The PDK used here is ASAP7 with modified .lib files: the timing, capacitance and power values were changed, while the .lef, .gds and wire RC files are unchanged. All results below are for the modified .lib, and differ from what the original PDK gives.

<file path="src/rtl/rf_ctrl_pkg.sv">
// Shared definitions for the register-file command sequencer:
// command opcodes, FSM state encoding and an address range helper.
package rf_ctrl_pkg;

  localparam logic [7:0] CMD_RF_WR = 8'hAA;  // frame: opcode, address, data
  localparam logic [7:0] CMD_RF_RD = 8'hBB;  // frame: opcode, address

  typedef enum logic [2:0] {
    ST_IDLE,
    ST_WR_ADDR,
    ST_WR_DATA,
    ST_WR_EXEC,
    ST_RD_ADDR,
    ST_RD_EXEC,
    ST_RD_WAIT,
    ST_TX_SEND
  } state_e;

  // True when the address byte has no bits set above the register-file
  // address range.
  function automatic logic addr_fits(input logic [7:0] b, input int unsigned aw);
    return (b >> aw) == 8'h00;
  endfunction

endpackage

</file>
<file path="src/rtl/rf_cmd_ctrl.sv">
// rf_cmd_ctrl: parses a UART byte stream into register-file write/read
// commands, drives the register-file access port with single-cycle strobes
// and returns read data to the UART transmitter over a valid/busy handshake.
//
// Ports:
//   CLK, RST        clock, asynchronous active-low reset
//   rx_p_data/vld   received byte and its single-cycle valid pulse
//   RdData/_Valid   register-file read data and valid
//   tx_busy         transmitter cannot accept a byte
//   WrEn/RdEn       register-file write/read strobes (one cycle each)
//   Address/WrData  register-file address and write data
//   tx_p_data/vld   byte to transmit and its valid (held until accepted)
//   ctrl_busy       high whenever the sequencer is not idle
//   cmd_err         single-cycle pulse per protocol error
module rf_cmd_ctrl
  import rf_ctrl_pkg::*;
#(
  parameter int unsigned BUS_WIDTH  = 8,
  parameter int unsigned ADDR_WIDTH = 4,
  parameter int unsigned RD_TIMEOUT = 4
) (
  input  logic                  CLK,
  input  logic                  RST,
  input  logic [7:0]            rx_p_data,
  input  logic                  rx_d_vld,
  input  logic [BUS_WIDTH-1:0]  RdData,
  input  logic                  RdData_Valid,
  input  logic                  tx_busy,
  output logic                  WrEn,
  output logic                  RdEn,
  output logic [ADDR_WIDTH-1:0] Address,
  output logic [BUS_WIDTH-1:0]  WrData,
  output logic [7:0]            tx_p_data,
  output logic                  tx_d_vld,
  output logic                  ctrl_busy,
  output logic                  cmd_err
);

  localparam int unsigned CNT_W = $clog2(RD_TIMEOUT + 1);
  localparam logic [CNT_W-1:0] CNT_LAST = CNT_W'(RD_TIMEOUT - 1);

  state_e                state_q, state_d;
  logic [CNT_W-1:0]      cnt_q, cnt_d;
  logic                  wr_en_q, wr_en_d;
  logic                  rd_en_q, rd_en_d;
  logic [ADDR_WIDTH-1:0] addr_q, addr_d;
  logic [BUS_WIDTH-1:0]  wr_data_q, wr_data_d;
  logic [7:0]            tx_data_q, tx_data_d;
  logic                  tx_vld_q, tx_vld_d;
  logic                  busy_q, busy_d;
  logic                  err_q, err_d;

  // Next-state and next-output computation; every output is then registered
  // so the strobes appear exactly one cycle after the triggering byte.
  always_comb begin
    state_d   = state_q;
    cnt_d     = cnt_q;
    wr_en_d   = 1'b0;
    rd_en_d   = 1'b0;
    addr_d    = addr_q;
    wr_data_d = wr_data_q;
    tx_data_d = tx_data_q;
    tx_vld_d  = 1'b0;
    err_d     = 1'b0;

    unique case (state_q)
      ST_IDLE: begin
        if (rx_d_vld) begin
          if (rx_p_data == CMD_RF_WR)      state_d = ST_WR_ADDR;
          else if (rx_p_data == CMD_RF_RD) state_d = ST_RD_ADDR;
          else                             err_d   = 1'b1;
        end
      end

      ST_WR_ADDR, ST_RD_ADDR: begin
        if (rx_d_vld) begin
          if (!addr_fits(rx_p_data, ADDR_WIDTH)) begin
            err_d   = 1'b1;
            state_d = ST_IDLE;
          end else begin
            addr_d = rx_p_data[ADDR_WIDTH-1:0];
            if (state_q == ST_WR_ADDR) begin
              state_d = ST_WR_DATA;
            end else begin
              state_d = ST_RD_EXEC;
              rd_en_d = 1'b1;
            end
          end
        end
      end

      ST_WR_DATA: begin
        if (rx_d_vld) begin
          wr_data_d = BUS_WIDTH'(rx_p_data);
          wr_en_d   = 1'b1;
          state_d   = ST_WR_EXEC;
        end
      end

      ST_WR_EXEC: begin
        err_d   = rx_d_vld;  // overrun: byte dropped
        state_d = ST_IDLE;
      end

      ST_RD_EXEC: begin
        err_d   = rx_d_vld;
        cnt_d   = '0;
        state_d = ST_RD_WAIT;
      end

      // The counter holds 0..RD_TIMEOUT-1 while waiting, so the abort error
      // appears RD_TIMEOUT cycles after RD_WAIT is entered.
      ST_RD_WAIT: begin
        err_d = rx_d_vld;
        if (RdData_Valid) begin
          tx_data_d = 8'(RdData);
          tx_vld_d  = 1'b1;
          state_d   = ST_TX_SEND;
        end else if (cnt_q == CNT_LAST) begin
          err_d   = 1'b1;
          cnt_d   = '0;
          state_d = ST_IDLE;
        end else begin
          cnt_d = cnt_q + 1'b1;
        end
      end

      ST_TX_SEND: begin
        err_d = rx_d_vld;
        if (tx_busy) begin
          tx_vld_d = 1'b1;
        end else begin
          state_d = ST_IDLE;
        end
      end

      default: state_d = ST_IDLE;
    endcase

    busy_d = (state_d != ST_IDLE);
  end

  always_ff @(posedge CLK or negedge RST) begin
    if (!RST) begin
      state_q   <= ST_IDLE;
      cnt_q     <= '0;
      wr_en_q   <= 1'b0;
      rd_en_q   <= 1'b0;
      addr_q    <= '0;
      wr_data_q <= '0;
      tx_data_q <= '0;
      tx_vld_q  <= 1'b0;
      busy_q    <= 1'b0;
      err_q     <= 1'b0;
    end else begin
      state_q   <= state_d;
      cnt_q     <= cnt_d;
      wr_en_q   <= wr_en_d;
      rd_en_q   <= rd_en_d;
      addr_q    <= addr_d;
      wr_data_q <= wr_data_d;
      tx_data_q <= tx_data_d;
      tx_vld_q  <= tx_vld_d;
      busy_q    <= busy_d;
      err_q     <= err_d;
    end
  end

  assign WrEn      = wr_en_q;
  assign RdEn      = rd_en_q;
  assign Address   = addr_q;
  assign WrData    = wr_data_q;
  assign tx_p_data = tx_data_q;
  assign tx_d_vld  = tx_vld_q;
  assign ctrl_busy = busy_q;
  assign cmd_err   = err_q;

endmodule

</file>
<file path="config.mk">
export PLATFORM = asap7
export DESIGN_NAME = rf_cmd_ctrl
export DESIGN_NICKNAME = d
export VERILOG_FILES = /design/src/rtl/rf_ctrl_pkg.sv /design/src/rtl/rf_cmd_ctrl.sv
export SDC_FILE = /design/constraint.sdc
export NUM_CORES = 1
export LEC_CHECK = 0
export BUFFER_PORTS_ARGS = -buffer_cell BUFx2_ASAP7_75t_R
export CORE_MARGIN = 2.5
export CORE_UTILIZATION = 45
export CORNER = TC
export CTS_CLUSTER_DIAMETER = 10
export DETAILED_ROUTE_END_ITERATION = 16
export GPL_TIMING_DRIVEN = 0
export PLACE_DENSITY = 0.66
export REMOVE_ABC_BUFFERS = 1
export SLEW_MARGIN = 20
export SYNTH_ARGS = -nofsm -noshare
export SYNTH_HDL_FRONTEND = slang
export SYNTH_SLANG_ARGS = --single-unit
export TC_NLDM_LIB_FILES = /design/modified/asap7sc7p5t_AO_RVT_TT_nldm_211120.lib /design/modified/asap7sc7p5t_INVBUF_RVT_TT_nldm_220122.lib /design/modified/asap7sc7p5t_OA_RVT_TT_nldm_211120.lib /design/modified/asap7sc7p5t_SIMPLE_RVT_TT_nldm_211120.lib /design/modified/asap7sc7p5t_SEQ_RVT_TT_nldm_220123.lib
</file>
<file path="constraint.sdc">
# times in ps, capacitances in fF
create_clock -name CLK -period 1010 [get_ports CLK]
set_clock_uncertainty 10 [all_clocks]
set_input_delay 50.5 -clock CLK [delete_from_list [all_inputs] [get_ports CLK]]
set_output_delay 50.5 -clock CLK [all_outputs]
set_load 0.5 [all_outputs]
</file>
<file path="asap7_excerpts/config.mk">
# Some lines of asap7/config.mk
# A value set with ?= is a default, which the design's own settings replace.
export DONT_USE_CELLS          = *x1p*_ASAP7* *xp*_ASAP7*
export DONT_USE_CELLS          += SDF* ICG*
export IO_PLACER_H             ?= M4
export IO_PLACER_V             ?= M5
export MIN_ROUTING_LAYER       ?= M2
export MIN_CLK_ROUTING_LAYER   ?= M4
export MAX_ROUTING_LAYER       ?= M7
</file>
<file path="asap7_excerpts/tech.lef">
# Some lines of asap7/lef/asap7_tech_1x_201209.lef
LAYER M1
  TYPE ROUTING ;
  DIRECTION VERTICAL ;
  PITCH 0.036 ;
  WIDTH 0.018 ;
END M1
LAYER M2
  TYPE ROUTING ;
  DIRECTION HORIZONTAL ;
  WIDTH 0.018 ;
  PITCH 0.045 0.036 ;
END M2
LAYER M3
  TYPE ROUTING ;
  DIRECTION VERTICAL ;
  PITCH 0.036 ;
  WIDTH 0.018 ;
END M3
LAYER M4
  TYPE ROUTING ;
  DIRECTION HORIZONTAL ;
  PITCH 0.048 ;
  WIDTH 0.024 ;
END M4
LAYER M5
  TYPE ROUTING ;
  DIRECTION VERTICAL ;
  PITCH 0.048 ;
  WIDTH 0.024 ;
END M5
LAYER M6
  TYPE ROUTING ;
  DIRECTION HORIZONTAL ;
  PITCH 0.064 ;
  WIDTH 0.032 ;
END M6
LAYER M7
  TYPE ROUTING ;
  DIRECTION VERTICAL ;
  PITCH 0.064 ;
  WIDTH 0.032 ;
  TYPE ROUTING ;
  DIRECTION VERTICAL ;
END M7
# Some lines of asap7/lef/asap7sc7p5t_28_R_1x_220121a.lef
SITE asap7sc7p5t
  CLASS CORE ;
  SIZE 0.054 BY 0.270 ;
END asap7sc7p5t
</file>
<file path="asap7_excerpts/setRC.tcl">
# Some lines of asap7/setRC.tcl
# Resistance in kohm and capacitance in fF, per um of wire. Final timing uses extracted values instead.
set_layer_rc -layer M2 -resistance 4.62311E-02 -capacitance 1.84542E-01
set_layer_rc -layer M3 -resistance 3.63251E-02 -capacitance 1.53955E-01
set_layer_rc -layer M4 -resistance 2.03083E-02 -capacitance 1.89434E-01
set_layer_rc -layer M5 -resistance 1.93005E-02 -capacitance 1.71593E-01
set_layer_rc -layer M6 -resistance 1.18619E-02 -capacitance 1.76146E-01
set_layer_rc -layer M7 -resistance 1.25311E-02 -capacitance 1.47030E-01
set_wire_rc -signal -resistance 3.23151E-02 -capacitance 1.73323E-01
set_wire_rc -clock -resistance 5.13971E-02 -capacitance 1.44549E-01
</file>
<file path="asap7_excerpts/modified/cells.lib">
/* Modified .lib (not the original ASAP7 values) */
/* An excerpt, not the whole library; the values are the modified ones that the flow read. Cells:
   for some kinds of gate, the type with the most instances after synthesis of the first run. Some
   cells of the worst setup path after layout of the first run are included. Delay tables are given
   for some arcs of that path, cut to the rows and columns near its slews and loads. Where several
   tables fit an arc's edges, the slowest sets its delay; tables that set no delay on this path are
   left out. Further tables are examples, with their first few index points only. All files have the
   units and conditions of the first. Everything else is left out. */
/* /design/modified/asap7sc7p5t_AO_RVT_TT_nldm_211120.lib (modified) */
library (asap7sc7p5t_AO_RVT_TT_nldm_211120) {
  delay_model : table_lookup;
  capacitive_load_unit (1,ff);
  leakage_power_unit : "1pW";
  time_unit : "1ps";
  voltage_unit : "1V";
  nom_voltage : 0.7;
  lu_table_template (delay_template_7x7_x1) {
    variable_1 : input_net_transition;
    variable_2 : total_output_net_capacitance;
  }
  cell (AO21x1_ASAP7_75t_R) {
    area : 0.08748;
    leakage_power () {
      value : 105.56;
    }
    pin (Y) {
      direction : output;
      function : "(A1 * A2) + (B)";
      max_capacitance : 46.08;
      timing () {
        related_pin : "A1";
        timing_sense : positive_unate;
        timing_type : combinational;
        cell_rise (delay_template_7x7_x1) {
          index_1 ("5, 10, 20");
          index_2 ("0.72, 1.44, 2.88");
          values ( \
            "15.4822, 18.521, 24.0427", \
            "16.511, 19.5483, 25.0649", \
            "18.4006, 21.4412, 26.9691" \
          );
        }
      }
    }
    pin (A1) {
      direction : input;
      capacitance : 0.633868;
      rise_capacitance : 0.633868;
      fall_capacitance : 0.624126;
    }
    pin (A2) {
      direction : input;
      capacitance : 0.649823;
      rise_capacitance : 0.649823;
      fall_capacitance : 0.649355;
    }
    pin (B) {
      direction : input;
      capacitance : 0.65064;
      rise_capacitance : 0.643541;
      fall_capacitance : 0.65064;
    }
  }
}
/* /design/modified/asap7sc7p5t_INVBUF_RVT_TT_nldm_220122.lib (modified) */
library (asap7sc7p5t_INVBUF_RVT_TT_nldm_211120) {
  lu_table_template (delay_template_7x7_x1) {
    variable_1 : input_net_transition;
    variable_2 : total_output_net_capacitance;
  }
  power_lut_template (power_template_7x7_x1) {
    variable_1 : input_transition_time;
    variable_2 : total_output_net_capacitance;
  }
  cell (BUFx2_ASAP7_75t_R) {
    area : 0.0729;
    leakage_power () {
      value : 66.8487;
    }
    pin (Y) {
      direction : output;
      function : "A";
      max_capacitance : 92.16;
      timing () {
        related_pin : "A";
        timing_sense : positive_unate;
        timing_type : combinational;
        cell_rise (delay_template_7x7_x1) {
          index_1 ("5, 10");
          index_2 ("1.44, 2.88");
          values ( \
            "14.5682, 17.4205", \
            "16.0975, 18.8898" \
          );
        }
      }
    }
    pin (A) {
      direction : input;
      capacitance : 0.796076;
      rise_capacitance : 0.796076;
      fall_capacitance : 0.796003;
    }
  }
  cell (INVx1_ASAP7_75t_R) {
    area : 0.04374;
    leakage_power () {
      value : 28.1373;
    }
    pin (Y) {
      direction : output;
      function : "!A";
      max_capacitance : 46.08;
      internal_power () {
        related_pin : "A";
        rise_power (power_template_7x7_x1) {
          index_1 ("5, 10, 20");
          index_2 ("0.72, 1.44, 2.88");
          values ( \
            "0.0948293, 0.0973105, 0.0989867", \
            "0.0906649, 0.0930056, 0.0937225", \
            "0.0892047, 0.0906844, 0.0936257" \
          );
        }
      }
    }
    pin (A) {
      direction : input;
      capacitance : 0.923693;
      rise_capacitance : 0.923693;
      fall_capacitance : 0.923274;
    }
  }
  cell (INVx3_ASAP7_75t_R) {
    area : 0.0729;
    pin (Y) {
      direction : output;
      function : "!A";
      max_capacitance : 92.16;
      timing () {
        related_pin : "A";
        timing_sense : negative_unate;
        timing_type : combinational;
        cell_rise (delay_template_7x7_x1) {
          index_1 ("40, 80, 160");
          index_2 ("5.76, 11.52");
          values ( \
            "34.1105, 47.4828", \
            "46.3196, 64.8955", \
            "63.2109, 88.8863" \
          );
        }
      }
    }
    pin (A) {
      direction : input;
      capacitance : 2.63262;
      rise_capacitance : 2.63095;
      fall_capacitance : 2.63262;
    }
  }
}
/* /design/modified/asap7sc7p5t_OA_RVT_TT_nldm_211120.lib (modified) */
library (asap7sc7p5t_OA_RVT_TT_nldm_211120) {
  lu_table_template (delay_template_7x7_x1) {
    variable_1 : input_net_transition;
    variable_2 : total_output_net_capacitance;
  }
  power_lut_template (power_template_7x7_x1) {
    variable_1 : input_transition_time;
    variable_2 : total_output_net_capacitance;
  }
  cell (OA21x2_ASAP7_75t_R) {
    area : 0.10206;
    leakage_power () {
      value : 113.806;
    }
    pin (Y) {
      direction : output;
      function : "(A1 * B) + (A2 * B)";
      max_capacitance : 92.16;
      timing () {
        related_pin : "B";
        timing_sense : positive_unate;
        timing_type : combinational;
        when : "(A1 * !A2)";
        cell_rise (delay_template_7x7_x1) {
          index_1 ("40, 80");
          index_2 ("1.44, 2.88");
          values ( \
            "24.0221, 27.0681", \
            "29.022, 32.151" \
          );
        }
      }
      internal_power () {
        related_pin : "B";
        when : "(!A1 * A2)";
        rise_power (power_template_7x7_x1) {
          index_1 ("5, 10, 20");
          index_2 ("1.44, 2.88, 5.76");
          values ( \
            "0.199093, 0.208714, 0.218476", \
            "0.194849, 0.20418, 0.214191", \
            "0.190052, 0.194372, 0.205245" \
          );
        }
      }
    }
    pin (A1) {
      direction : input;
      capacitance : 0.804292;
      rise_capacitance : 0.79336;
      fall_capacitance : 0.804292;
    }
    pin (A2) {
      direction : input;
      capacitance : 0.848092;
      rise_capacitance : 0.84669;
      fall_capacitance : 0.848092;
    }
    pin (B) {
      direction : input;
      capacitance : 0.830348;
      rise_capacitance : 0.830348;
      fall_capacitance : 0.819411;
    }
  }
}
/* /design/modified/asap7sc7p5t_SIMPLE_RVT_TT_nldm_211120.lib (modified) */
library (asap7sc7p5t_SIMPLE_RVT_TT_nldm_211120) {
  lu_table_template (delay_template_7x7_x1) {
    variable_1 : input_net_transition;
    variable_2 : total_output_net_capacitance;
  }
  cell (AND3x1_ASAP7_75t_R) {
    area : 0.08748;
    leakage_power () {
      value : 48.3648;
    }
    pin (Y) {
      direction : output;
      function : "(A * B * C)";
      max_capacitance : 46.08;
      timing () {
        related_pin : "A";
        timing_sense : positive_unate;
        timing_type : combinational;
        cell_rise (delay_template_7x7_x1) {
          index_1 ("5, 10, 20");
          index_2 ("0.72, 1.44");
          values ( \
            "33.0738, 38.7853", \
            "35.0305, 40.8133", \
            "39.3583, 44.9749" \
          );
        }
      }
    }
    pin (A) {
      direction : input;
      capacitance : 0.660526;
      rise_capacitance : 0.659794;
      fall_capacitance : 0.660526;
    }
    pin (B) {
      direction : input;
      capacitance : 0.619377;
      rise_capacitance : 0.619377;
      fall_capacitance : 0.606033;
    }
    pin (C) {
      direction : input;
      capacitance : 0.618565;
      rise_capacitance : 0.618565;
      fall_capacitance : 0.60399;
    }
  }
  cell (MAJx2_ASAP7_75t_R) {
    area : 0.13122;
    leakage_power () {
      value : 121.917;
    }
    pin (Y) {
      direction : output;
      function : "(A * B) + (A * C) + (B * C)";
      max_capacitance : 92.16;
      timing () {
        related_pin : "A";
        timing_sense : positive_unate;
        timing_type : combinational;
        cell_rise (delay_template_7x7_x1) {
          index_1 ("5, 10");
          index_2 ("1.44, 2.88, 5.76");
          values ( \
            "19.8439, 23.3652, 29.344", \
            "21.1947, 24.709, 30.6875" \
          );
        }
      }
    }
    pin (A) {
      direction : input;
      capacitance : 0.687261;
      rise_capacitance : 0.686842;
      fall_capacitance : 0.687261;
    }
    pin (B) {
      direction : input;
      capacitance : 1.29687;
      rise_capacitance : 1.28659;
      fall_capacitance : 1.29687;
    }
    pin (C) {
      direction : input;
      capacitance : 1.10286;
      rise_capacitance : 1.10286;
      fall_capacitance : 1.1019;
    }
  }
  cell (NAND2x1_ASAP7_75t_R) {
    area : 0.08748;
    leakage_power () {
      value : 83.9367;
    }
    pin (Y) {
      direction : output;
      function : "(!A) + (!B)";
      max_capacitance : 46.08;
      timing () {
        related_pin : "B";
        timing_sense : negative_unate;
        timing_type : combinational;
        cell_fall (delay_template_7x7_x1) {
          index_1 ("20, 40, 80, 160");
          index_2 ("1.44, 2.88");
          values ( \
            "19.6632, 26.6185", \
            "25.3488, 34.7507", \
            "32.0818, 45.0306", \
            "39.9309, 57.6978" \
          );
        }
      }
    }
    pin (A) {
      direction : input;
      capacitance : 1.13871;
      rise_capacitance : 1.13871;
      fall_capacitance : 1.09707;
    }
    pin (B) {
      direction : input;
      capacitance : 1.13888;
      rise_capacitance : 1.13717;
      fall_capacitance : 1.13888;
    }
  }
  cell (NOR2x1_ASAP7_75t_R) {
    area : 0.08748;
    leakage_power () {
      value : 79.6009;
    }
    pin (Y) {
      direction : output;
      function : "(!A * !B)";
      max_capacitance : 46.08;
      timing () {
        related_pin : "A";
        timing_sense : negative_unate;
        timing_type : combinational;
        cell_rise (delay_template_7x7_x1) {
          index_1 ("5, 10");
          index_2 ("0.72, 1.44");
          values ( \
            "7.78677, 10.1407", \
            "9.04829, 11.4208" \
          );
        }
      }
    }
    pin (A) {
      direction : input;
      capacitance : 1.36185;
      rise_capacitance : 1.31069;
      fall_capacitance : 1.36185;
    }
    pin (B) {
      direction : input;
      capacitance : 1.38336;
      rise_capacitance : 1.38336;
      fall_capacitance : 1.38001;
    }
  }
  cell (OR3x1_ASAP7_75t_R) {
    area : 0.08748;
    leakage_power () {
      value : 73.102;
    }
    pin (Y) {
      direction : output;
      function : "(A) + (B) + (C)";
      max_capacitance : 46.08;
      timing () {
        related_pin : "C";
        timing_sense : positive_unate;
        timing_type : combinational;
        cell_fall (delay_template_7x7_x1) {
          index_1 ("40, 80");
          index_2 ("5.76, 11.52, 23.04");
          values ( \
            "61.2765, 82.7522, 124.673", \
            "67.7953, 89.3917, 131.382" \
          );
        }
      }
    }
    pin (A) {
      direction : input;
      capacitance : 0.63883;
      rise_capacitance : 0.63883;
      fall_capacitance : 0.636565;
    }
    pin (B) {
      direction : input;
      capacitance : 0.597307;
      rise_capacitance : 0.585082;
      fall_capacitance : 0.597307;
    }
    pin (C) {
      direction : input;
      capacitance : 0.597616;
      rise_capacitance : 0.584251;
      fall_capacitance : 0.597616;
    }
  }
  cell (TIEHIx1_ASAP7_75t_R) {
    area : 0.04374;
    leakage_power () {
      value : 0.832991;
    }
    pin (H) {
      direction : output;
      function : "1";
    }
  }
  cell (XNOR2x2_ASAP7_75t_R) {
    area : 0.16038;
    leakage_power () {
      value : 120.634;
    }
    pin (Y) {
      direction : output;
      function : "(A * B) + (!A * !B)";
      max_capacitance : 92.16;
      timing () {
        related_pin : "A";
        timing_sense : positive_unate;
        timing_type : combinational;
        when : "B";
        cell_rise (delay_template_7x7_x1) {
          index_1 ("5, 10");
          index_2 ("1.44, 2.88");
          values ( \
            "22.3441, 26.115", \
            "23.5222, 27.2926" \
          );
        }
      }
    }
    pin (A) {
      direction : input;
      capacitance : 1.00183;
      rise_capacitance : 0.997445;
      fall_capacitance : 1.00183;
    }
    pin (B) {
      direction : input;
      capacitance : 0.968558;
      rise_capacitance : 0.968558;
      fall_capacitance : 0.860843;
    }
  }
}
/* /design/modified/asap7sc7p5t_SEQ_RVT_TT_nldm_220123.lib (modified) */
library (asap7sc7p5t_SEQ_RVT_TT_nldm_220123) {
  lu_table_template (delay_template_7x7) {
    variable_1 : input_net_transition;
    variable_2 : total_output_net_capacitance;
  }
  power_lut_template (passive_power_template_7x1) {
    variable_1 : input_transition_time;
  }
  cell (DFFASRHQNx1_ASAP7_75t_R) {
    area : 0.37908;
    leakage_power () {
      value : 132.735;
    }
    pin (QN) {
      direction : output;
      function : "IQN";
      max_capacitance : 46.08;
      timing () {
        related_pin : "CLK";
        timing_sense : non_unate;
        timing_type : rising_edge;
        cell_fall (delay_template_7x7) {
          index_1 ("20, 40");
          index_2 ("5.76, 11.52, 23.04");
          values ( \
            "120.89, 151.376, 206.048", \
            "128.887, 159.395, 214.024" \
          );
        }
      }
    }
    pin (CLK) {
      direction : input;
      capacitance : 0.661946;
      rise_capacitance : 0.661946;
      fall_capacitance : 0.659367;
      internal_power () {
        when : "(!D * !RESETN * !SETN * !QN)";
        rise_power (passive_power_template_7x1) {
          index_1 ("5, 10");
          values ( \
            "0.339108, 0.335417" \
          );
        }
      }
    }
    pin (D) {
      direction : input;
      capacitance : 0.803201;
      rise_capacitance : 0.803201;
      fall_capacitance : 0.79902;
    }
    pin (RESETN) {
      direction : input;
      capacitance : 1.0579;
      rise_capacitance : 1.0579;
      fall_capacitance : 1.05437;
    }
    pin (SETN) {
      direction : input;
      capacitance : 1.54361;
      rise_capacitance : 1.54045;
      fall_capacitance : 1.54361;
    }
    ff (IQN,IQNN) {
      clear : "!SETN";
      clocked_on : "CLK";
      next_state : "!D";
      preset : "!RESETN";
    }
  }
}
</file>
# results with the modified .lib
-- Word-level counts from Yosys, hierarchy flattened
Index checks and enable logic that the tools add are counted.
Widths: inputs -> output; s select.
- output and inout bits: 25
- register bits after elaboration: 31
- logic and storage cells: 63
- eq/ne operators: 11
- mux-type cells: 31
- reductions and logical operators: 10
- $add $sub $neg: 1
- operators with widths (kind ; count):
    $mux 3 ; 12
    $pmux 3 s7 ; 1
    $eq 8x8->1 const B ; 2
    $mux 1 ; 15
    $eq 3x3->1 const B ; 4
    $eq 3x2->1 const B ; 3
    $logic_not 8->1 ; 1
    $pmux 3 s2 ; 1
    $reduce_and 2->1 ; 3
    $pmux 1 s4 ; 1
    $add 3x1->3 const B ; 1
    $eq 3x1->1 const B ; 1
    $logic_not 3->1 ; 1
    $reduce_and 3->1 ; 1
    $reduce_bool 3->1 ; 1
    $reduce_or 3->1 ; 1
    $ne 2x2->1 const B ; 1
    $pmux 1 s2 ; 1
    $reduce_bool 2->1 ; 1
    $reduce_or 2->1 ; 1

-- Longest topological paths before layout
Gate-level depths: netlist of the first run.
- depth after elaboration: 6
- depth in mapped cells: 7
- mapped depth without buffers: 5

-- Worst setup path before layout of the first run
No wires, ideal clock.
- kind: reg-to-reg
- start: reg state_q[1]
- end: reg tx_data_q[6] (netlist: tx_p_data[6])
- path slack: 657.4 ps
- stages on the path, launching flop included: 8
- data arrival time: 316.2 ps
- buffers on the path: 2
- setup time: 26.4 ps
- cells stage by stage: DFFASRHQNx1 -> INVx3 -> NAND2x1 -> OR3x1 -> BUFx2 -> BUFx3 -> NAND2x1 -> OA21x2
- longest elaborated chain between the ends: 2
- RTL lines (what ; RTL line ; text):
    start, declared ; rf_cmd_ctrl.sv:42 ; state_e state_q, state_d;
    start signal, assigned ; rf_cmd_ctrl.sv:156 ; state_q <= state_d;
    $eq 3x3->1 ; rf_cmd_ctrl.sv:66 ; unique case (state_q)
    $reduce_and 2->1 (no source line) ; -- ;
    end signal, assigned ; rf_cmd_ctrl.sv:162 ; tx_data_q <= tx_data_d;
    end, declared ; rf_cmd_ctrl.sv:48 ; logic [7:0] tx_data_q, tx_data_d;
No other way between the ends.
A chain may end at the register's enable or synchronous reset.

-- Worst setup path after layout of the first run
- start: reg state_q[1]
- end: reg tx_data_q[7] (netlist: tx_p_data[7])
Same word-level chain as after synthesis.

-- The excerpt's cells in the synthesized netlist of the first run
- cells by type (cell type ; count ; total area (um^2)):
    INVx1 ; 39 ; 1.706
    DFFASRHQNx1 ; 31 ; 11.751
    AO21x1 ; 15 ; 1.312
    NAND2x1 ; 15 ; 1.312
    OA21x2 ; 14 ; 1.429
    NOR2x1 ; 8 ; 0.700
    AND3x1 ; 7 ; 0.612
    OR3x1 ; 7 ; 0.612
    BUFx2 ; 5 ; 0.364
    XNOR2x2 ; 1 ; 0.160
    MAJx2 ; 1 ; 0.131
    INVx3 ; 1 ; 0.073
    TIEHIx1 ; 1 ; 0.044
    types not in the excerpt (20) ; 29 ; 3.572
    total ; 174 ; 23.780

-- Slew, load and delay along the final worst setup path of the first run
Extracted parasitics: loads include the wires, and delays are computed at the effective capacitance, not at the whole load.
- kind: reg-to-reg
- launch clock arrival: 47.7 ps
- arcs (cell type ; arc ; edges ; input wire delay (ps) ; input transition (ps) ; output load (fF) ; cell delay (ps) ; arrival at the output (ps)):
    DFFASRHQNx1 ; CLK->QN ; rise->fall ; 0.0 ; 31.0 ; 13.75 ; 165.1 ; 212.8
    INVx3 ; A->Y ; fall->rise ; 2.7 ; 158.5 ; 6.34 ; 65.3 ; 280.8
    NAND2x1 ; B->Y ; rise->fall ; 0.4 ; 78.7 ; 2.50 ; 41.2 ; 322.4
    OR3x1 ; C->Y ; fall->fall ; 0.1 ; 51.0 ; 17.83 ; 104.7 ; 427.2
    NAND2x1 ; B->Y ; fall->rise ; 5.5 ; 153.6 ; 0.96 ; 53.4 ; 486.1
    OA21x2 ; B->Y ; rise->rise ; 0.1 ; 57.7 ; 0.98 ; 25.2 ; 511.4
- data arrival time: 511.5 ps
- data required time: 1025.5 ps
- path slack: 514.0 ps

# results with the modified .lib
==> metrics.md, run 1 <==
| Metric | Value |
|---|---|
| Least setup slack across all paths after layout | `~510 ps` |
| Initial standard-cell utilization of the core | `47.17%` |
| Reg-to-reg slack, setup | `514 ps` |
| Count of distinct cell types in the synthesized netlist | `33` |
| Std-Cell Core Area | `around 50 sq um` |
| Peak fanout along the critical path | `16` |
| Library cell with the largest summed area after synthesis | `DFFASRHQNx1_ASAP7_75t_R` |
| Worst-skew pair later-pin latency | `~48 ps` |
| F_max | `between 2000 and 2500 MHz` |
| Cell leakage power | `around 13 nW` |
| Number of nets in the layout | `290` |
| Longest Clk Path Bufs | `2` |
| Congestion Overflow GR | `0` |
| Most frequent cell after synthesis | `INVx1_ASAP7_75t_R` |
| TritonCTS Buffers | `5` |
| Sequential element share of the synthesized area | `between 40 and 50%` |
| Design Area, Final | `31.48 sq um` |
| Kind of end point of the critical path | `flip-flop` |
| Headroom to the max-slew limit | `about 40%` |
| First-pass GRT wire length | `807 um` |
| Final GP Congestion | `between 0.5 and 0.6` |
| Pwr/cell area | `4319 nW/um^2` |
| Largest net degree at the start of global routing | `32` |
| Final Max Tran Viols | `0` |
| Highest ir drop seen on vdd | `just under 1 mV` |
| Type of origin of the critical path | `flip-flop` |
| Commonest register cell after synthesis | `DFFASRHQNx1_ASAP7_75t_R` |
| Slowest cell on crit path | `DFFASRHQNx1_ASAP7_75t_R` |
| Number of global-route vias before repair | `~1,700` |
| Maximum single-stage delay on the critical path | `~170 ps` |
| Syn Inst Count | `roughly 170` |
| Unrepaired setup endpoints after global routing | `no` |
| Worst slack after detailed placement | `about 520 ps` |
| Number of maximum-capacitance constraint violations | `0` |
| Number of register bits inferred by synthesis | `31` |
| Portion of the clock cycle consumed by the worst path in the final layout | `49.11%` |
| Die height | `between 10 and 15 um` |
| Site Rows | `26` |
| Run status | `completed` |
| Clock tree from TritonCTS | `done` |
| Antenna-violating nets left | `0` |
| Worst Setup EP | `tx_p_data[7]$_DFFE_PN0P_` |
| TritonRoute pass-1 iters | `3` |
| Detailed-route via count | `1,798` |
| Type of the tightest min-delay check | `input pin to flip-flop` |
| Fillers | `about 320` |
| Boundary pin count | `46` |
| Full die area | `between 150 and 200 sq um` |
| Total global-route track usage | `between 4 and 5%` |
| Sinks on Clock Net | `31` |
| Area share of the largest cell type after synthesis | `between 40% and 50%` |
| Die Span X | `about 12 um` |
| Count of warnings emitted by yosys | `1` |
| Detailed placement HPWL | `394.4 um` |
| Min-delay src | `rx_p_data[4]` |
| Routed wire length per instance | `around 1.5 um` |
| Critical register-to-register path endpoint | `tx_p_data[7]$_DFFE_PN0P_` |
| Signal arrival time at the worst endpoint | `between 500 and 600 ps` |
| Mean cell area of the mapped netlist | `about 0.14 sq um` |
| Top area cells in the synthesized netlist | `DFFASRHQNx1_ASAP7_75t_R (49%), INVx1_ASAP7_75t_R (7.2%), OA21x2_ASAP7_75t_R (6.0%)` |
| Avg Vias per Cell | `5.584` |
| Number of DRC markers after the initial detailed-route iteration | `between 60 and 70` |
| Clock slew at the register clock pins of the worst setup and hold paths | `around 31 ps` |
| Proportion of synthesized flip-flops having asynchronous set or reset | `100.0%` |
| Share of layout cells above drive strength 1 | `37.04%` |
| Wire length after detailed routing | `around 500 um` |
| Final critical path time including I/O delays and setup | `between 400 and 500 ps` |
| Post-route setup TNS | `0 ps` |
| H-tree lvl count | `2` |
| Area grow syn2layout | `32.37%` |
| Most frequent cells after synthesis | `INVx1_ASAP7_75t_R (39), DFFASRHQNx1_ASAP7_75t_R (31), AO21x1_ASAP7_75t_R (15), NAND2x1_ASAP7_75t_R (15), OA21x2_ASAP7_75t_R (14)` |
| Residual DRC | `0` |
| Cells along the critical path | `INVx3, NAND2x1, OR3x1, NAND2x1, OA21x2` |
| Hold Fails Final Rpt | `0` |
| Launch instance of the worst register-to-register path | `state_q[1]$_DFF_PN0_` |
| CTS root buffer | `BUFx2_ASAP7_75t_R` |
| Dpl cell area | `29.52 sq um` |
| Final setup violation count | `0` |
| Diodes inserted | `0` |
| Worst r2r path cells | `5` |
| Resized Gates After CTS | `0` |
| Slew at the pin with the worst max-slew slack | `roughly 190 ps` |
| Required time of the critical path | `between 1000 and 1500 ps` |
| Worst setup path class | `flip-flop to flip-flop` |
| Area of the mapped netlist | `23.78 sq um` |
| Startpoint of the worst setup timing path | `state_q[1]$_DFF_PN0_` |
| Cell seen most often among critical-path stages | `NAND2x1_ASAP7_75t_R` |
| Number of buffer cells added on primary ports | `45` |
==> sequential cells by signal, indices dropped and copies added (netlist names) <==
name	count
WrData	8
tx_p_data	8
Address	4
cnt_q	3
state_q	3
RdEn	1
WrEn	1
cmd_err	1
ctrl_busy	1
tx_d_vld	1
==> how the worst min path moves through the flow <==
stage                     slack, ps                endpoint  cells past startpoint
after global placement           56   WrData[7]$_DFFE_PN0P_                      1
after CTS                         1   WrData[6]$_DFFE_PN0P_                      2
after global routing              3   WrData[4]$_DFFE_PN0P_                      2
final                             6   WrData[4]$_DFFE_PN0P_                      2
after detailed placement         56   WrData[7]$_DFFE_PN0P_                      1
after floorplan                  11  Address[0]$_DFFE_PN0P_                      0
==> where the power goes <==
part | switching [mW] | internal [mW] | leakage [nW]
clock | 0.0159 | 0.0108 | 0.435
combinational | 0.0257 | 0.0253 | 10.3
sequential | 0.00779 | 0.0505 | 2.47
total | 0.0493 | 0.0866 | 13.2
==> what timing repair did <==
action / 4_1_cts / 5_1_grt
hold buffers: 14 / 2
hold endpoints to repair: 45 / 2
endpoints found under the setup margin: 0 / 0
setup buffers: 0 / 0
==> layout by cell type (no fill, tap or decap), drive strengths merged <==
cell type,instances
AND2,1
AND3,7
AND4,4
AO21,15
AO22,1
AO221,1
AO32,2
AOI21,1
AOI211,1
AOI22,1
BUF,74
DFFASRHQN,31
INV,41
MAJ,1
NAND2,15
NOR2,8
NOR3,1
OA21,14
OA211,2
OAI21,2
OR2,1
OR3,8
OR4,3
OR5,2
TIEHI,31
XNOR2,1
XOR2,1
==> logic make-up after synthesis <==
logic type	after synthesis	synth area share (%)
and+or+nand+nor	50	19.50
buffers and inverters	49	11.47
AOI/OAI and AO/OA	40	17.54
DFF	31	49.42
xor gates and xnor gates	2	1.349
adders and majority gates	1	0.5518
other	1	0.1839
==> routing by layer <==
metal,routed length (um),track usage (%)
M7,0,0
M2,198,9.447
M4,51,1.773
M3,207,6.948
M5,40,2.081
M6,0,0
==> critical path, delay by kind of cell, from the launching register on <==
| family | cells | cell delay [ps] |
|---|---|---|
| compound gates | 1 | 25 |
| flops | 1 | 165 |
| buf+inv | 1 | 65 |
| simple gates | 3 | 199 |
==> through the flow <==
stage,instances,hold WS [ps],util [%],total power [mW]
6_report,322,5.910,62.43,0.1360
4_1_cts,320,0.9917,62.15,0.1370
5_1_grt,322,3.445,62.43,0.1413
2_1_floorplan,196,10.66,-,0.09541
3_3_place_gp,293,56.48,57.69,0.1087
3_5_place_dp,298,56.44,58.56,0.1102
==> final cells by class <==
type | count | area, sq um | area share, %
Sequential cell | 31 | 11.75 | 37.33
Multi-Input combinational cell | 93 | 9.258 | 29.41
Timing Repair Buffer | 66 | 4.884 | 15.52
Inverter | 41 | 1.925 | 6.114
Tap cell | 52 | 1.516 | 4.817
Tie cell | 31 | 1.356 | 4.308
Clock buffer | 8 | 0.7873 | 2.501
Note: power is estimated with default switching activity, not from simulation.
==> run 2, diff against run 1 <==
--- a/config.mk
+++ b/config.mk
@@ -5,6 +5,7 @@
 export SDC_FILE = /design/constraint.sdc
 export NUM_CORES = 1
 export LEC_CHECK = 0
+export ABC_AREA = 1
 export BUFFER_PORTS_ARGS = -buffer_cell BUFx2_ASAP7_75t_R
 export CORE_MARGIN = 2.5
 export CORE_UTILIZATION = 45
@@ -12,7 +13,7 @@
 export CTS_CLUSTER_DIAMETER = 10
 export DETAILED_ROUTE_END_ITERATION = 16
 export GPL_TIMING_DRIVEN = 0
-export PLACE_DENSITY = 0.66
+export PLACE_DENSITY = 0.68
 export REMOVE_ABC_BUFFERS = 1
 export SLEW_MARGIN = 20
 export SYNTH_ARGS = -nofsm -noshare
==> constraint.sdc (replaced) <==
# times in ps, capacitances in fF
create_clock -name CLK -period 410 [get_ports CLK]
set_clock_uncertainty 10 [all_clocks]
set_input_delay 20.5 -clock CLK [delete_from_list [all_inputs] [get_ports CLK]]
set_output_delay 20.5 -clock CLK [all_outputs]
set_load 0.5 [all_outputs]
# results with the modified .lib
==> run 2 against run 1 <==
Effect of this change:
- final area is 8.6% higher
- total power grew to 3.0 times the previous value
- combinational power grew to 2.9 times the previous value
- largest cell class unchanged
- area after synthesis is 2.5% higher
- non-clock buffer count is 28 higher
- maximum frequency is 26% higher
- highest routed layer unchanged
- clock power is 140% higher
==> metrics.md, run 2 <==
| Metric | Value |
|---|---|
| Type of origin of the critical path | `flip-flop` |
| Total global-route track usage | `4.226% (+0.12 points)` |
| Avg Vias per Cell | `5.206 (-6.8%)` |
| Area of the mapped netlist | `24.36 sq um (+2.5%)` |
| Final critical path time including I/O delays and setup | `392.6 ps (-103.5 ps)` |
| Clock tree from TritonCTS | `done` |
| Length of routed M4 wiring | `36 um (-29%)` |
| Mean cell area of the mapped netlist | `0.1442 sq um (+5.5%)` |
| Congestion Overflow GR | `0 (unchanged)` |
| Portion of the clock cycle consumed by the worst path in the final layout | `95.75% (+47 points)` |
| Area share of the largest cell type after synthesis | `48.23% (-1.2 points)` |
| Most common cell after layout, fill and taps aside | `BUFx2_ASAP7_75t_R` |
| Share of layout cells above drive strength 1 | `43.10% (+6.1 points)` |
| Commonest register cell after synthesis | `DFFASRHQNx1_ASAP7_75t_R` |
| Number of nets in the layout | `318 (+9.7%)` |
| Net switching share of the total power | `34.62% (-1.6 points)` |
| Number of register bits inferred by synthesis | `31 (unchanged)` |
| Instance count after placement with tap cells included | `293 (-1.7%)` |
| Diodes inserted | `0 (unchanged)` |
| Residual DRC | `0 (unchanged)` |
| Pwr/cell area | `11,830 nW/um^2 (+170%)` |
| Sequential element share of the synthesized area | `48.23% (-1.2 points)` |
| Signal arrival time at the worst endpoint | `408 ps (-104 ps)` |
| Slew at the pin with the worst max-slew slack | `158.8 ps (-33.21 ps)` |
| Library cell with the largest summed area after synthesis | `DFFASRHQNx1_ASAP7_75t_R` |
| Count of warnings emitted by yosys | `1 (unchanged)` |
| Site Rows | `26 (unchanged)` |
| F_max | `2547 MHz (+26%)` |
| Most frequent cells after synthesis | `NOR2x1_ASAP7_75t_R (35), DFFASRHQNx1_ASAP7_75t_R (31), INVx1_ASAP7_75t_R (28)` |
| Final GP Congestion | `0.5169 (+2.0%)` |
| Boundary pin count | `46 (unchanged)` |
| Run status | `completed` |
| Final instance count without filler cells | `349 (+8.4%)` |
| Worst-skew pair later-pin latency | `47 ps (about the same)` |
| Resized Gates After CTS | `0 (unchanged)` |
| Wire length after detailed routing | `506 um (+1.8%)` |
| M3 wire length | `234 um (+13%)` |
| Number of setup buffers added after CTS | `0 (unchanged)` |
| Final Max Tran Viols | `0 (unchanged)` |
| Hold-fix buffer count after cts | `49 (+35)` |
| Largest net degree at the start of global routing | `32 (unchanged)` |
| Top area cells in the synthesized netlist | `DFFASRHQNx1_ASAP7_75t_R (48%), NOR2x1_ASAP7_75t_R (13%), AO21x1_ASAP7_75t_R (6.1%)` |
| Unrepaired setup endpoints after global routing | `no` |
| Die Span X | `12.36 um (+0.73%)` |
| Syn Inst Count | `169 (-2.9%)` |
| Area used by multi-input combinational logic | `10.31 sq um (+11%)` |
| Std-Cell Core Area | `51.18 sq um (+1.5%)` |
| Number of DRC markers after the initial detailed-route iteration | `48 (-24%)` |
| Least setup slack across all paths after layout | `17.43 ps (-496.5 ps)` |
| Area grow syn2layout | `40.28%` |
| Seq. cell area | `11.75 sq um (unchanged)` |
| Sinks on Clock Net | `31 (unchanged)` |
| Antenna-violating nets left | `0 (unchanged)` |
| Relative contribution of sequential cells to total power | `47.1% (+4.2 points)` |
| Kind of end point of the critical path | `flip-flop` |
| Proportion of synthesized flip-flops having asynchronous set or reset | `100.0% (unchanged)` |
| TritonCTS Buffers | `5 (unchanged)` |
| Die height | `12.36 um (+0.73%)` |
| Number of maximum-capacitance constraint violations | `0 (unchanged)` |
| Most frequent cell after synthesis | `NOR2x1_ASAP7_75t_R` |
| Commonest cells after routing, fill and taps aside | `BUFx2_ASAP7_75t_R (99), NOR2x1_ASAP7_75t_R (35), DFFASRHQNx1_ASAP7_75t_R (31), TIEHIx1_ASAP7_75t_R (31), INVx1_ASAP7_75t_R (28)` |
| Fillers | `297 (-7.5%)` |
| Detailed placement HPWL | `387 um (-1.9%)` |
| Full die area | `152.7 sq um (+1.5%)` |
| Highest ir drop seen on vdd | `1.995 mV (+110%)` |
| Worst slack after detailed placement | `31.02 ps (-493.3 ps)` |
| Hold Fails Final Rpt | `0 (unchanged)` |
| Switching power | `139.9 uW (+180%)` |
| Type of the tightest min-delay check | `input pin to flip-flop` |
| Headroom to the max-slew limit | `50.37% (+10 points)` |
| Peak fanout along the critical path | `8 (-8)` |
| Initial standard-cell utilization of the core | `47.61% (+0.44 points)` |
| Number of buffer cells added on primary ports | `45 (unchanged)` |
| Detailed-route via count | `1,817 (+1.1%)` |
| First-pass GRT wire length | `826 um (+2.4%)` |
| TritonRoute pass-1 iters | `2 (-1)` |
| Required time of the critical path | `425 ps (-600 ps)` |
| Longest Clk Path Bufs | `2 (unchanged)` |
| Count of distinct cell types in the synthesized netlist | `28 (-15%)` |
| Share of total power in the clock network | `16.0% (-3.6 points)` |
| Cell leakage power | `14.74 nW (+12%)` |
| H-tree lvl count | `2 (unchanged)` |
| Final setup violation count | `0 (unchanged)` |
| CTS root buffer | `BUFx2_ASAP7_75t_R` |
| Post-route setup TNS | `0 ps (unchanged)` |
| Routed wire length per instance | `1.450 um (-6.1%)` |
| M2 WL | `188 um (-5.1%)` |
| Design internal power | `264.3 uW (+210%)` |
| Worst setup path class | `flip-flop to flip-flop` |
| Clock slew at the register clock pins of the worst setup and hold paths | `31 ps (about the same)` |
| Logic pwr share | `36.9% (-0.6 points)` |
| Number of global-route vias before repair | `1,755 (+5.5%)` |
run 2: changes by cell type after synthesis, moves of 5 or more:
cell	previous run	this run
NOR2x1_ASAP7_75t_R	8	35
INVx1_ASAP7_75t_R	39	28
OA21x2_ASAP7_75t_R	14	3
NAND2x1_ASAP7_75t_R	15	8
AND3x1_ASAP7_75t_R	7	1
AO21x2_ASAP7_75t_R	0	6
OR3x1_ASAP7_75t_R	7	1
BUFx2_ASAP7_75t_R	5	0
run 2: per-stage QoR:
| stage | hold WS, ps | power (mW) | area, sq um | utilization, % |
|---|---|---|---|---|
| detailed placement | 26.63 | 0.3256 | 29.86 | 58.35 |
| finish | 2.162 | 0.4042 | 34.18 | 66.78 |
| global route | 0.005912 | 0.4208 | 34.18 | 66.78 |
| floorplan | -19.34 | 0.2806 | 25.06 | - |
| global placement | 26.43 | 0.3240 | 29.86 | 58.35 |
| CTS | 0.1761 | 0.4082 | 34.18 | 66.78 |
run 2: cells by family (layout without fill, tap and decap cells):
group,count (synthesis),in the layout,share of synthesized area (%)
other,1,31,0.1795
DFF,31,31,48.23
buffers and inverters,36,134,9.276
AOI/OAI and AO/OA,40,40,16.70
and+or+nand+nor,61,61,25.61
run 2: layout make-up:
| class | instances | area share, % |
|---|---|---|
| Tap cell | 52 | 4.437 |
| Sequential cell | 31 | 34.39 |
| Tie cell | 31 | 3.968 |
| Multi-Input combinational cell | 101 | 30.16 |
| Clock buffer | 7 | 2.176 |
| Timing Repair Buffer | 94 | 20.05 |
| Inverter | 33 | 4.821 |
run 2: final timing paths:
| check | startpoint | to | slack [ps] | cells past startpoint |
|---|---|---|---|---|
| setup / recovery | state_q[0]$_DFF_PN0_ | Address[0]$_DFFE_PN0P_ | 17 | 6 |
| hold / removal | rx_d_vld | ctrl_busy$_DFF_PN0_ | 2 | 4 |
| setup reg to reg | state_q[0]$_DFF_PN0_ | Address[0]$_DFFE_PN0P_ | 17 | 6 |
| hold reg to reg | cnt_q[2]$_DFFE_PN0P_ | cnt_q[2]$_DFFE_PN0P_ | 70 | 1 |
| max in group asynchronous | RST | tx_p_data[0]$_DFFE_PN0P_ | 341 | 4 |
| min in group asynchronous | RST | WrData[3]$_DFFE_PN0P_ | 4 | 4 |
run 2: routing by layer:
layer  GRT usage, %  part of all wire, %
M7                0                    0
M6                0                    0
M5            2.366                  9.3
M4            1.659                  7.1
M3            8.140                   46
M2            8.538                   37
run 2: worst max-delay path, cell delays in order, from the launching register on:
cell	delay [ps]
DFFASRHQNx1_ASAP7_75t_R	154
INVx3_ASAP7_75t_R	52
NAND2x2_ASAP7_75t_R	52
AND2x4_ASAP7_75t_R	48
NOR2x2_ASAP7_75t_R	21
NOR2x1_ASAP7_75t_R	12
AO21x2_ASAP7_75t_R	17
run 2: power groups by stage:
stage	Clock, mW	Sequential, mW	Combinational, mW
global placement	0	0.194	0.130
global route	0.0688	0.193	0.159
floorplan	0	0.192	0.0890
CTS	0.0662	0.191	0.151
detailed placement	0	0.194	0.132
finish	0.0646	0.191	0.149
==> run 3, diff against run 2 <==
--- a/config.mk
+++ b/config.mk
@@ -13,7 +13,7 @@
 export CTS_CLUSTER_DIAMETER = 10
 export DETAILED_ROUTE_END_ITERATION = 16
 export GPL_TIMING_DRIVEN = 0
-export PLACE_DENSITY = 0.68
+export PLACE_DENSITY = 0.66
 export REMOVE_ABC_BUFFERS = 1
 export SLEW_MARGIN = 20
 export SYNTH_ARGS = -nofsm -noshare
==> constraint.sdc (replaced) <==
# times in ps, capacitances in fF
create_clock -name CLK -period 420 [get_ports CLK]
set_clock_uncertainty 10 [all_clocks]
set_input_delay 21 -clock CLK [delete_from_list [all_inputs] [get_ports CLK]]
set_output_delay 21 -clock CLK [all_outputs]
set_load 0.5 [all_outputs]
# results with the modified .lib
==> run 3 against run 2 <==
Effect of this change:
- register-to-register slack better by 11 ps
- clock power down 2%
- critical path depth down 1
- final area up 0.64%
- routed wire length up 6.3%
- sequential share of layout area down 0.22 points
- setup slack better by 11 ps
- critical endpoint is now tx_p_data[2]$_DFFE_PN0P_
- largest cell class unchanged
- largest power group unchanged
- highest routed layer unchanged
==> metrics.md, run 3 (synthesized netlist as in run 2, its figures left out) <==
| Metric | Value |
|---|---|
| Run status | `completed` |
| Net switching share of the total power | `34.88% (+0.26 points)` |
| Peak fanout along the critical path | `18 (+10)` |
| Switching power | `138.9 uW (-0.77%)` |
| Type of origin of the critical path | `flip-flop` |
| Area grow syn2layout | `41.17%` |
| Relative contribution of sequential cells to total power | `46.8% (-0.3 points)` |
| Die Span X | `12.36 um (unchanged)` |
| Highest ir drop seen on vdd | `2.097 mV (+5.1%)` |
| Largest net degree at the start of global routing | `32 (unchanged)` |
| Worst-skew pair later-pin latency | `47 ps (about the same)` |
| Unrepaired setup endpoints after global routing | `no` |
| Final setup violation count | `0 (unchanged)` |
| Slowest cell on crit path | `DFFASRHQNx1_ASAP7_75t_R` |
| Resized Gates After CTS | `0 (unchanged)` |
| H-tree lvl count | `2 (unchanged)` |
| Number of nets in the layout | `321 (+0.94%)` |
| Residual DRC | `0 (unchanged)` |
| Post-route setup TNS | `0 ps (unchanged)` |
| Number of DRC markers after the initial detailed-route iteration | `54 (+13%)` |
| Most common cell after layout, fill and taps aside | `BUFx2_ASAP7_75t_R` |
| TritonRoute pass-1 iters | `3 (+1)` |
| Antenna-violating nets left | `0 (unchanged)` |
| F_max | `2555 MHz (+0.31%)` |
| Congestion Overflow GR | `0 (unchanged)` |
| Routed wire length per instance | `1.528 um (+5.4%)` |
| Clock tree from TritonCTS | `done` |
| Headroom to the max-slew limit | `50.06% (-0.30 points)` |
| Diodes inserted | `0 (unchanged)` |
| Worst setup path class | `flip-flop to flip-flop` |
| Slew at the pin with the worst max-slew slack | `159.8 ps (+0.9748 ps)` |
| Final GP Congestion | `0.5267 (+1.9%)` |
| Avg Vias per Cell | `5.190 (-0.31%)` |
| Final critical path time including I/O delays and setup | `391.3 ps (-1.231 ps)` |
| M3 wire length | `258 um (+10%)` |
| Number of global-route vias before repair | `1,805 (+2.8%)` |
| Signal arrival time at the worst endpoint | `407 ps (about the same)` |
| M2 WL | `200 um (+6.4%)` |
| Longest Clk Path Bufs | `2 (unchanged)` |
| TritonCTS Buffers | `5 (unchanged)` |
| CTS root buffer | `BUFx2_ASAP7_75t_R` |
| Pwr/cell area | `11,570 nW/um^2 (-2.1%)` |
| Initial standard-cell utilization of the core | `47.61% (unchanged)` |
| Type of the tightest min-delay check | `input pin to flip-flop` |
| Std-Cell Core Area | `51.18 sq um (unchanged)` |
| Length of routed M4 wiring | `35 um (-2.8%)` |
| Final instance count without filler cells | `352 (+0.86%)` |
| Sinks on Clock Net | `31 (unchanged)` |
| Hold Fails Final Rpt | `0 (unchanged)` |
| Instance count after placement with tap cells included | `293 (unchanged)` |
| Full die area | `152.7 sq um (unchanged)` |
| Final Max Tran Viols | `0 (unchanged)` |
| Share of total power in the clock network | `15.8% (-0.2 points)` |
| Commonest cells after routing, fill and taps aside | `BUFx2_ASAP7_75t_R (102), NOR2x1_ASAP7_75t_R (35), DFFASRHQNx1_ASAP7_75t_R (31), TIEHIx1_ASAP7_75t_R (31), INVx1_ASAP7_75t_R (28)` |
| Wire length after detailed routing | `538 um (+6.3%)` |
| Kind of end point of the critical path | `flip-flop` |
| Clock slew at the register clock pins of the worst setup and hold paths | `32 ps (about the same)` |
| Dpl cell area | `29.86 sq um (unchanged)` |
| Design Area, Final | `34.39 sq um (+0.64%)` |
| First-pass GRT wire length | `873 um (+5.7%)` |
| Site Rows | `26 (unchanged)` |
| Boundary pin count | `46 (unchanged)` |
| Number of buffer cells added on primary ports | `45 (unchanged)` |
| Required time of the critical path | `436 ps (+11 ps)` |
| Logic pwr share | `37.4% (+0.5 points)` |
| Design internal power | `259.2 uW (-1.9%)` |
| Detailed placement HPWL | `390.5 um (+0.90%)` |
| Total global-route track usage | `4.427% (+0.20 points)` |
| Detailed-route via count | `1,827 (+0.55%)` |
| Cells along the critical path | `NAND2x2, NOR2x2, NOR2x1, AO21x1, BUFx2` |
| Cell leakage power | `14.84 nW (+0.68%)` |
| Share of layout cells above drive strength 1 | `43.67% (+0.57 points)` |
| Portion of the clock cycle consumed by the worst path in the final layout | `93.18% (-2.6 points)` |
| Maximum single-stage delay on the critical path | `151 ps (-3 ps)` |
| Die height | `12.36 um (unchanged)` |
| Reg-to-reg slack, setup | `29 ps (+11 ps)` |
| Number of maximum-capacitance constraint violations | `0 (unchanged)` |
==> run 3: cell types whose count changed in the layout (fill, tap and decap cells not counted), sizes merged <==
cell,delta
BUF,+3
==> run 3: area by class of cell <==
type                            instances  area (sq um)
Clock buffer                            7        0.7436
Timing Repair Buffer                   97         7.071
Multi-Input combinational cell        101         10.31
Sequential cell                        31         11.75
Inverter                               33         1.648
Tap cell                               52         1.516
Fill cell                             301         16.78
Tie cell                               31         1.356
==> run 3: worst max-delay path, delay by kind of cell (launching register included) <==
family / cells / cell delay [ps]
AND/OR/NAND/NOR: 3 / 169
flip-flops: 1 / 151
AO/OA/AOI/OAI: 1 / 18
buffers and inverters: 1 / 16
==> run 3: power by group through the flow <==
stage	logic, mW	clock network, mW	registers, mW
6_report	0.149	0.0631	0.186
5_1_grt	0.159	0.0670	0.189
4_1_cts	0.149	0.0644	0.186
3_5_place_dp	0.128	0	0.190
3_3_place_gp	0.127	0	0.189
2_1_floorplan	0.0869	0	0.187
==> run 3: path summary, 6_finish.rpt <==
kind | start | endpoint | cells after the start
max in group asynchronous | RST | tx_p_data[2]$_DFFE_PN0P_ | 4
min | rx_p_data[1] | Address[1]$_DFFE_PN0P_ | 4
max | state_q[0]$_DFF_PN0_ | tx_p_data[2]$_DFFE_PN0P_ | 5
min in group asynchronous | RST | WrEn$_DFF_PN0_ | 4
min reg2reg | cnt_q[2]$_DFFE_PN0P_ | cnt_q[2]$_DFFE_PN0P_ | 1
max reg2reg | state_q[0]$_DFF_PN0_ | tx_p_data[2]$_DFFE_PN0P_ | 5
==> run 3: stage by stage <==
stage | total power, mW | utilization [%] | hold slack (ps) | worst slack, ps
floorplan | 0.2739 | - | -18.84 | 61.61
global placement | 0.3166 | 58.35 | 27.08 | 37.74
detailed placement | 0.3182 | 58.35 | 26.35 | 40.74
CTS | 0.4002 | 66.92 | 0.2270 | 29.45
global route | 0.4145 | 67.21 | 0.5398 | 15.85
finish | 0.3981 | 67.21 | 2.524 | 28.66
==> run 3: what timing repair did <==
action	CTS	global route
setup buffers	0	0
hold buffers	50	2
endpoints found under the setup margin	0	0
hold endpoints to repair	55	2
==> run 3: routing by layer <==
metal  share of wire (%)  global-route usage, %  vias up
M1                     -                      -      752
M6                     0                      0        0
M5                   8.2                  2.312        0
M4                   6.5                  1.606       34
M7                     0                      0        -
M3                    48                  8.840       83
M2                    37                  8.842      958
